## config.mk

```make
export PLATFORM = ihp-sg13g2
export DESIGN_NAME = timer_host
export DESIGN_NICKNAME = d
export VERILOG_FILES = /design/src/rtl/timer_host.sv
export SDC_FILE = /design/constraint.sdc
export NUM_CORES = 1
export LEC_CHECK = 0
export BUFFER_PORTS_ARGS = -buffer_cell sg13g2_buf_1
export CAP_MARGIN = 5
export CORE_ASPECT_RATIO = 1.75
export CORE_MARGIN = 22
export CORE_UTILIZATION = 54
export DETAILED_ROUTE_END_ITERATION = 6
export PLACE_DENSITY_LB_ADDON = 0.08
export SLEW_MARGIN = 0
export SYNTH_ARGS = -nofsm -noshare
export SYNTH_HDL_FRONTEND = slang
export SYNTH_SLANG_ARGS = --single-unit
```

## constraint.sdc

```tcl
create_clock -name clk -period 2.4 [get_ports clk]
set_clock_uncertainty 0.15 [all_clocks]
set_input_delay 0.48 -clock clk [delete_from_list [all_inputs] [get_ports clk]]
set_output_delay 0.48 -clock clk [all_outputs]
set_load 0.005 [all_outputs]
```

## src/rtl/timer_host.sv

```systemverilog
// rtl/timer_host.sv - initiator-side controller for the MCU 16-bit timer peripheral
// Command FSM drives timer strobes; independent interrupt service handles flag clear, irq and overflow count.
module timer_host #(
    parameter int timerwid  = 16,
    parameter int CLR_PULSE = 2,
    parameter int OVF_W     = 8
) (
    input  logic                clk,
    input  logic                rst_n,
    input  logic                cmd_valid,
    output logic                cmd_ready,
    input  logic [1:0]          cmd_op,
    input  logic [timerwid-1:0] cmd_data,
    output logic                rsp_valid,
    output logic [timerwid-1:0] rsp_data,
    output logic                irq,
    input  logic                irq_ack,
    output logic [OVF_W-1:0]    ovf_count,
    output logic                tmr_cs,
    output logic                tmr_wr,
    output logic                tmr_start,
    output logic                tmr_rd,
    output logic [timerwid-1:0] tmr_datain,
    input  logic [timerwid-1:0] tmr_dataout,
    input  logic                tmr_intrup,
    output logic                tmr_clearFlag
);
    localparam int CLR_W = $clog2(CLR_PULSE + 1);

    typedef enum logic [1:0] {IDLE, LOAD, RD, RDW} state_t;

    state_t                state_q, state_d;
    logic                  running_q, running_d;
    logic                  cs_q, cs_d;
    logic [timerwid-1:0]   datain_q, datain_d;
    logic [timerwid-1:0]   rsp_data_q, rsp_data_d;
    logic                  rsp_valid_q, rsp_valid_d;
    logic                  intr_q, intr_d;
    logic                  irq_q, irq_d;
    logic [OVF_W-1:0]      ovf_q, ovf_d;
    logic [CLR_W-1:0]      clr_q, clr_d;
    logic                  rise;

    assign rise = tmr_intrup & ~intr_q;

    always_comb begin
        state_d     = state_q;
        running_d   = running_q;
        cs_d        = 1'b1;
        datain_d    = datain_q;
        rsp_data_d  = rsp_data_q;
        rsp_valid_d = 1'b0;
        intr_d      = tmr_intrup;
        irq_d       = irq_q;
        ovf_d       = ovf_q;
        clr_d       = clr_q;

        case (state_q)
            IDLE: begin
                if (cmd_valid) begin
                    case (cmd_op)
                        2'b00: begin
                            datain_d = cmd_data;
                            state_d  = LOAD;
                        end
                        2'b01: running_d = 1'b1;
                        2'b10: running_d = 1'b0;
                        default: state_d = RD;
                    endcase
                end
            end
            LOAD: state_d = IDLE;
            RD:   state_d = RDW;
            default: begin
                // Timer registered its read data on the RD edge; capture it now.
                rsp_data_d  = tmr_dataout;
                rsp_valid_d = 1'b1;
                state_d     = IDLE;
            end
        endcase

        if (irq_ack) begin
            irq_d = 1'b0;
            ovf_d = '0;
        end
        // A rise wins over a simultaneous ack so no overflow is lost.
        if (rise) begin
            irq_d = 1'b1;
            if (irq_ack)
                ovf_d = OVF_W'(1);
            else if (ovf_q != {OVF_W{1'b1}})
                ovf_d = ovf_q + OVF_W'(1);
            clr_d = CLR_W'(CLR_PULSE);
        end else if (clr_q != '0) begin
            clr_d = clr_q - CLR_W'(1);
        end
    end

    always_ff @(posedge clk) begin
        if (!rst_n) begin
            state_q     <= IDLE;
            running_q   <= 1'b0;
            cs_q        <= 1'b0;
            datain_q    <= '0;
            rsp_data_q  <= '0;
            rsp_valid_q <= 1'b0;
            intr_q      <= 1'b0;
            irq_q       <= 1'b0;
            ovf_q       <= '0;
            clr_q       <= '0;
        end else begin
            state_q     <= state_d;
            running_q   <= running_d;
            cs_q        <= cs_d;
            datain_q    <= datain_d;
            rsp_data_q  <= rsp_data_d;
            rsp_valid_q <= rsp_valid_d;
            intr_q      <= intr_d;
            irq_q       <= irq_d;
            ovf_q       <= ovf_d;
            clr_q       <= clr_d;
        end
    end

    assign cmd_ready     = (state_q == IDLE);
    assign tmr_wr        = (state_q == LOAD);
    assign tmr_rd        = (state_q == RD);
    assign tmr_start     = running_q & (state_q != LOAD);
    assign tmr_cs        = cs_q;
    assign tmr_datain    = datain_q;
    assign tmr_clearFlag = (clr_q != '0);
    assign rsp_valid     = rsp_valid_q;
    assign rsp_data      = rsp_data_q;
    assign irq           = irq_q;
    assign ovf_count     = ovf_q;
endmodule

```

==> flow_summary.ini, run 1 <==
[run_status]
status = complete, no violations

[clocking]
cts_resized = 0
clk_path_buf_depth = 2
clk_pin_slew_ps = 40
htree_levels = 3
cts-root-buf = buf_4
cts_buffers = 9
insertion_delay_ps = 230
postCtsSetupRepairBufs = 0
ctsHoldBuffers = 0
cts_sinks = 49
cts_tree = built

[power]
powerDensity_nw_per_um2 = 301.5
power.total_mw = 1.538
ir_worst_vdd_mv = 3.665
p_leak_nw = 137.5

[sta]
worst_slack_ps = 763.3
drv_fanout = 0
maxSlewHeadroom = 0.8681
rsz0062_at_grt = false
finalMaxSlewViolations = 0
setup_viol = 0
tns_ps = 0
period_share = 0.6820
finalHoldViolations = 0
fin_crit_ps = 1637
worstMarginPinSlew_ps = 330.7
fmax_ghz = 0.6110

[setup_path]
path_cells = buf_1, nand2b_1, nor3_2, buf_1, buf_1, nand2b_1, a21oi_1
slowest_stage = nor3_2
startpoint = cmd_op[0]
end_kind = register
worstPathArrival_ps = 1590
worst-path-max-fanout = 8
reg2reg_from = state_q[0]
max_stage_delay_ps = 300
worstPathRequired_ps = 2350
cpMostUsedCell = buf_1
crit_type = in2reg
critPathLaunchType = input pin

[detailed_routing]
drc = 0
ant_nets = 0
num_vias = 1877
drt-total-wl_um = 8194
viasPerCell = 5.114
drtIter0Drc = 99
wl_per_cell_um = 22.33
dr.pass1.iters = 4

[yosys]
syn_avg_cell_area_sq_um = 18.49
syn_area_sq_um = 3957
yosys_warnings = 1
seq_area_frac_synth = 0.6066
synth_cell_types = 23
ys_ff_latch = 49
syn_inst = 214

[die]
die_y_um = 157.2
pin_count = 87
rows = 29
core_sq_um = 7051
start_util = 0.5612
die_area_sq_um = 17090
tap_cells = 0
die_x_um = 108.7

[finish]
fin_util = 0.7236
syn_to_final_growth_pct = 28.93
final_nets = 401
multi_input_area_sq_um = 1430
final_common_cell = buf_1
antenna_cells = 0
drive_above_1_share = 0.02997
ff_latch_area_sq_um = 2400
mostFrequentLayoutCells = buf_1 (100), dfrbpq_1 (49), tiehi (49), a21oi_1 (33), nand2_1 (26)
fill_cells = 352

[run]
drv_cap = 0

[global_route]
antenna_found_initial = 0
overflow = 0
grt_pass1_wl_um = 12650
first_global_vias = 1915
grt_max_degree = 9
grtUsageTotal = 0.06974

[placed_design]
gp_congestion = 0.5470
port_buffers = 86
dpl_worst_slack_ps = 503.8
place_hpwl_um = 6834

[min_path]
hold_start = clr_q[0]
hold_class = reg2reg
==> cell usage after synthesis (all sizes together) <==
cell,number,area (sq um)
and4,3,43.55
a21oi,33,299.4
nand2b,8,72.58
mux2,11,199.6
nand3b,2,25.40
nand3,20,181.4
dfrbpq,49,2400
nor2,9,68.95
tiehi,1,7.258
nand4,1,10.89
inv,4,21.77
buf,11,97.98
nand2,26,188.7
nor3,9,88.91
nor2b,6,54.43
xnor2,1,14.52
o21ai,3,27.22
or2,2,18.14
and2,15,136.1
==> cell type report <==
cell class,instances,area share
clock buffers,9,0.02560
clock inverters,7,0.007468
flip-flops and latches,49,0.4705
multi-input cells,149,0.2802
repair buffers,100,0.1422
inverters,4,0.004267
tie cells,49,0.06970
==> critical path, delay by kind of cell <==
kind	cells	cell delay [ps]
compound gates	1	70
buf+inv	3	490
simple gates	3	550
==> per-layer routing <==
| layer | track usage | vias up | wire length, um | part of all wire |
|---|---|---|---|---|
| Metal1 | - | 1018 | - | - |
| Metal2 | 0.2018 | 828 | 4890 | 0.60 |
| Metal3 | 0.09405 | 29 | 3190 | 0.39 |
| Metal4 | 0 | 2 | 110 | 0.013 |
| Metal5 | 0 | - | 2 | 0.00024 |
==> where the power goes <==
part / total (mW) / switching [mW] / internal (mW)
Clock: 0.325 / 0.178 / 0.147
Sequential: 1.13 / 0.00666 / 1.12
Combinational: 0.0843 / 0.0480 / 0.0363
Total: 1.54 / 0.232 / 1.31
==> state kept, by name, summed over array words and instances, names as in the netlist <==
name        cells
state_q         2
tmr_cs          1
intr_q          1
rsp_data       16
clr_q           2
running_q       1
ovf_count       8
irq             1
tmr_datain     16
rsp_valid       1
==> final timing paths <==
check / end / slack (ps) / cells after the start
worst max-delay path: tmr_datain[4] / 760 / 7
worst min-delay path: clr_q[0] / 140 / 1
worst max register to register: tmr_datain[4] / 840 / 6
worst min register to register: clr_q[0] / 140 / 1
==> per-stage QoR <==
stage	cells	cell area (sq um)	hold WS (ps)
after floorplan	262	4306	95.83
after global placement	351	4933	108.5
after detailed placement	351	4933	134.9
after CTS	367	5102	149.5
after global routing	367	5102	163.3
final	367	5102	144.1
==> logic make-up after synthesis <==
family | Yosys count | synth area share
buffers and inverters | 15 | 0.03026
XOR/XNOR | 1 | 0.003668
multiplexers | 11 | 0.05044
other | 1 | 0.001834
AND/OR/NAND/NOR | 101 | 0.2247
AO/OA/AOI/OAI | 36 | 0.08253
flip-flops | 49 | 0.6066
(Power assumes the default switching activity.)
==> run 2: changes to the inputs <==
CORE_UTILIZATION = 45   (was 54)
clock period = 1.4 ns   (was 2.4 ns; I/O delays follow)
==> run 2 against run 1 <==
  * Sequential cell count is the same
  * Register-to-register slack lost 710 ps
  * Critical path type is now reg2out
  * Largest cell class unchanged
  * Wire length grew 0.37%
==> flow_summary.ini, run 2 (synthesis gave the netlist of run 1 again) <==
[clocking]
insertion_delay_ps = 230
cts-root-buf = buf_4
postCtsSetupRepairBufs = 0
htree_levels = 3
cts_tree = built
clk_path_buf_depth = 2
ctsHoldBuffers = 0
cts_resized = 0
clk_pin_slew_ps = 50
cts_sinks = 49
cts_buffers = 9

[finish]
syn_to_final_growth_pct = 29.76
drive_above_1_share = 0.03504
final_nets = 405
fin_util = 0.6016
mostFrequentLayoutCells = buf_1 (102), dfrbpq_1 (49), tiehi (49), a21oi_1 (33), nand2_1 (26)
antenna_cells = 0
final_common_cell = buf_1

[run_status]
status = complete, no violations

[die]
start_util = 0.4636
rows = 32
die_area_sq_um = 19310
die_y_um = 168.1
tap_cells = 0
core_sq_um = 8535
die_x_um = 114.9
pin_count = 87

[setup_path]
reg2reg_from = state_q[1]
critPathLaunchType = register
path_cells = buf_1, nor2b_1, buf_1
rr_endpoint = tmr_datain[15]
cpMostUsedCell = buf_1
max_stage_delay_ps = 240
crit_type = reg2out
worst-path-max-fanout = 7
slowest_stage = dfrbpq_1
r2r_cells = 6
end_kind = primary output
r2r_slack_ps = 130
worstPathArrival_ps = 850
path_buf_inv = 2
path_delay_family = buffers and inverters
worstPathRequired_ps = 970

[power]
powerDensity_nw_per_um2 = 515.1
power.total_mw = 2.645
ir_worst_vdd_mv = 3.646
p_leak_nw = 226.4

[min_path]
hold_start = tmr_dataout[9]
hold_path_depth = 3
hold_class = in2reg
hold_end = rsp_data[9]

[sta]
fin_crit_ps = 1278
finalMaxSlewViolations = 0
finalHoldViolations = 0
setup_viol = 0
drv_fanout = 0
maxSlewHeadroom = 0.9201
fmax_ghz = 0.7824
rsz0062_at_grt = false
tns_ps = 0
worstMarginPinSlew_ps = 200.2
period_share = 0.9129
worst_slack_ps = 121.9

[detailed_routing]
drt-total-wl_um = 8224
wl_metal3_um = 3117
top_layer = Metal4
wl_per_cell_um = 22.17
dr.pass1.iters = 4
wl_metal2_um = 4967
ant_nets = 0
drtIter0Drc = 73
viasPerCell = 4.784
wl_metal4_um = 139
drc = 0
num_vias = 1775

[global_route]
grtUsageTotal = 0.06253
first_global_vias = 1870
antenna_found_initial = 0
grt_pass1_wl_um = 12550
overflow = 0
grt_max_degree = 9

[run]
drv_cap = 0

[placed_design]
place_hpwl_um = 6715
gp_congestion = 0.4964
dpl_worst_slack_ps = 52.09
port_buffers = 86
-- run 2: worst max path at each step --
stage	from	end	cells past startpoint
finish	state_q[1]	tmr_rd	3
global route	state_q[1]	tmr_datain[1]	6
CTS	state_q[1]	tmr_rd	3
detailed placement	cmd_op[0]	tmr_datain[15]	7
global placement	cmd_op[0]	tmr_datain[2]	7
floorplan	cmd_op[0]	tmr_datain[10]	5
-- run 2: worst reg2reg max path, stage delays in order (launching register included) --
cell	delay [ps]
dfrbpq_1	230
or2_1	160
nor3_2	110
buf_2	170
buf_1	170
nand2b_1	110
a21oi_1	60
-- run 2: metal layers --
metal   track usage  vias up
Metal1            -     1027
Metal4            0        0
Metal3      0.07993       21
Metal2       0.1807      727
Metal5            0        -
-- run 2: metrics by stage --
step                      area, sq um  std cells  hold WS [ps]
after floorplan                  4306        262         95.83
after global placement           4966        355         108.8
after detailed placement         4966        355         115.6
after CTS                        5135        371         42.56
after global routing             5135        371         31.37
final                            5135        371         58.18
-- run 2: final cells by class --
class	count	area (sq um)
tie cells	49	355.6
clock buffers	9	130.6
flip-flops and latches	49	2400
fillers	489	3400
multi-input cells	149	1430
clock inverters	7	38.10
inverters	4	21.77
repair buffers	104	758.4
-- run 2: report_power, final --
| group | switching [mW] | internal (mW) |
|---|---|---|
| logic | 0.0815 | 0.0640 |
| registers | 0.0107 | 1.92 |
| clock network | 0.313 | 0.252 |
| total | 0.405 | 2.24 |
==> run 3: changes to the inputs <==
==> constraint.sdc (replaced) <==
create_clock -name clk -period 1.4 [get_ports clk]
set_clock_uncertainty 0.15 [all_clocks]
set_input_delay 0.14 -clock clk [delete_from_list [all_inputs] [get_ports clk]]
set_output_delay 0.14 -clock clk [all_outputs]
set_load 0.005 [all_outputs]
==> run 3 against run 2 <==
  * Design area is 7.9% higher
  * Critical path depth grew 3
  * Critical endpoint is now ovf_count[2]
  * Sequential power is essentially flat
  * Fmax is 1.1% higher
  * Total power grew 1.2%
  * Clock power down 2%
  * Sequential cell count is the same
  * Final cell count increased by 6.7%
  * Die area unchanged
  * First-iteration DRC count increased by 37%
  * Sequential share of layout area down 3.4 points
  * Combinational power up 30%
==> flow_summary.ini, run 3 (synthesis gave the netlist of run 1 again) <==
[power]
p_leak_nw = 210.9
p_comb_frac = 0.071
p_clk_frac = 0.206
ir_worst_vdd_mv = 2.714
p_sw_frac = 0.1490
internal_power_mw = 2.277
power.switching_uw = 398.9
powerDensity_nw_per_um2 = 483.1
seqPwrFrac = 0.723

[placed_design]
postPlaceCellArea_sq_um = 4962
place_hpwl_um = 6693
dp_cells = 355
dpl_worst_slack_ps = 178.8
port_buffers = 86
gp_congestion = 0.5017

[sta]
worstMarginPinSlew_ps = 203.1
worst_slack_ps = 136.2
fin_crit_ps = 1264
maxSlewHeadroom = 0.9190
tns_ps = 0
setup_viol = 0
rsz0062_at_grt = false
drv_fanout = 0
finalMaxSlewViolations = 0
finalHoldViolations = 0
fmax_ghz = 0.7913
period_share = 0.9027
fin_hold_ws_ps = 6.955

[die]
die_x_um = 114.9
tap_cells = 0
start_util = 0.4636
die_area_sq_um = 19310
pin_count = 87
rows = 32
core_sq_um = 8535
die_y_um = 168.1

[global_route]
antenna_found_initial = 0
overflow = 0
first_global_vias = 2000
grt_pass1_wl_um = 13330
grt_max_degree = 9
grtUsageTotal = 0.06454

[detailed_routing]
viasPerCell = 4.854
wl_per_cell_um = 21.48
ant_nets = 0
wl_metal3_um = 3301
dr.pass1.iters = 4
wl_metal2_um = 4933
num_vias = 1922
drt-total-wl_um = 8507
top_layer = Metal4
drtIter0Drc = 100
drc = 0
wl_metal4_um = 273

[clocking]
cts_sinks = 49
clk_pin_slew_ps = 50
ctsHoldBuffers = 24
insertion_delay_ps = 230
cts_resized = 0
postCtsSetupRepairBufs = 0
cts_tree = built
cts-root-buf = buf_4
clk_path_buf_depth = 2
cts_buffers = 9
htree_levels = 3

[min_path]
hold_class = in2reg

[finish]
antenna_cells = 0
fill_cells = 454
ff_latch_area_sq_um = 2400
syn_to_final_growth_pct = 39.98
drive_above_1_share = 0.02778
mostFrequentLayoutCells = buf_1 (104), dfrbpq_1 (49), tiehi (49), a21oi_1 (33), nand2_1 (26)
final_common_cell = buf_1
final_nets = 430
final_area_sq_um = 5539
multi_input_area_sq_um = 1430
fin_cells = 396

[setup_path]
critPathLaunchType = input pin
worstPathRequired_ps = 1350
worst-path-max-fanout = 5
worstPathArrival_ps = 1220
end_kind = register
crit_type = in2reg

[run_status]
status = complete, no violations

[run]
drv_cap = 0
## run 3: changes by cell type in the layout (fill, tap and decap cells not counted)
cell,delta
dlygate4sd3_1,+25
buf_2,-2
buf_1,+2
## run 3: metrics by stage
| stage | power, mW | util |
|---|---|---|
| floorplan | 2.043 | - |
| global placement | 2.106 | 0.5814 |
| detailed placement | 2.107 | 0.5814 |
| CTS | 2.699 | 0.6471 |
| global route | 2.772 | 0.6490 |
| finish | 2.676 | 0.6490 |
## run 3: area by class of cell
class / count / area share
Clock buffer: 9 / 0.02358
Clock inverter: 7 / 0.006878
Inverter: 4 / 0.003931
Multi-Input combinational cell: 149 / 0.2581
Sequential cell: 49 / 0.4333
Tie cell: 49 / 0.06420
Timing Repair Buffer: 129 / 0.2100
## run 3: power by group through the flow
stage,logic [mW],registers (mW),clock network [mW]
after global placement,0.146,1.96,0
after global routing,0.212,1.93,0.626
after CTS,0.188,1.93,0.577
final,0.190,1.93,0.552
after floorplan,0.0834,1.96,0
after detailed placement,0.146,1.96,0
## run 3: final timing paths
check	slack [ps]	to	cells after the start	start
max	140	ovf_count[2]	6	tmr_intrup
min	7	state_q[1]	3	cmd_op[1]
max reg2reg	210	tmr_datain[12]	5	state_q[1]
min reg2reg	130	clr_q[0]	1	clr_q[0]
## run 3: worst max-delay path, cell delays in order
cell and delay, ps:
dlygate4sd3_1 340, buf_1 80, nor2b_1 210, nand3_1 180, mux2_1 170, nor2b_1 90
## run 3: per-layer routing
metal	up-vias	GRT usage
Metal5	-	0
Metal4	0	0
Metal1	1078	-
Metal3	33	0.08690
Metal2	811	0.1810
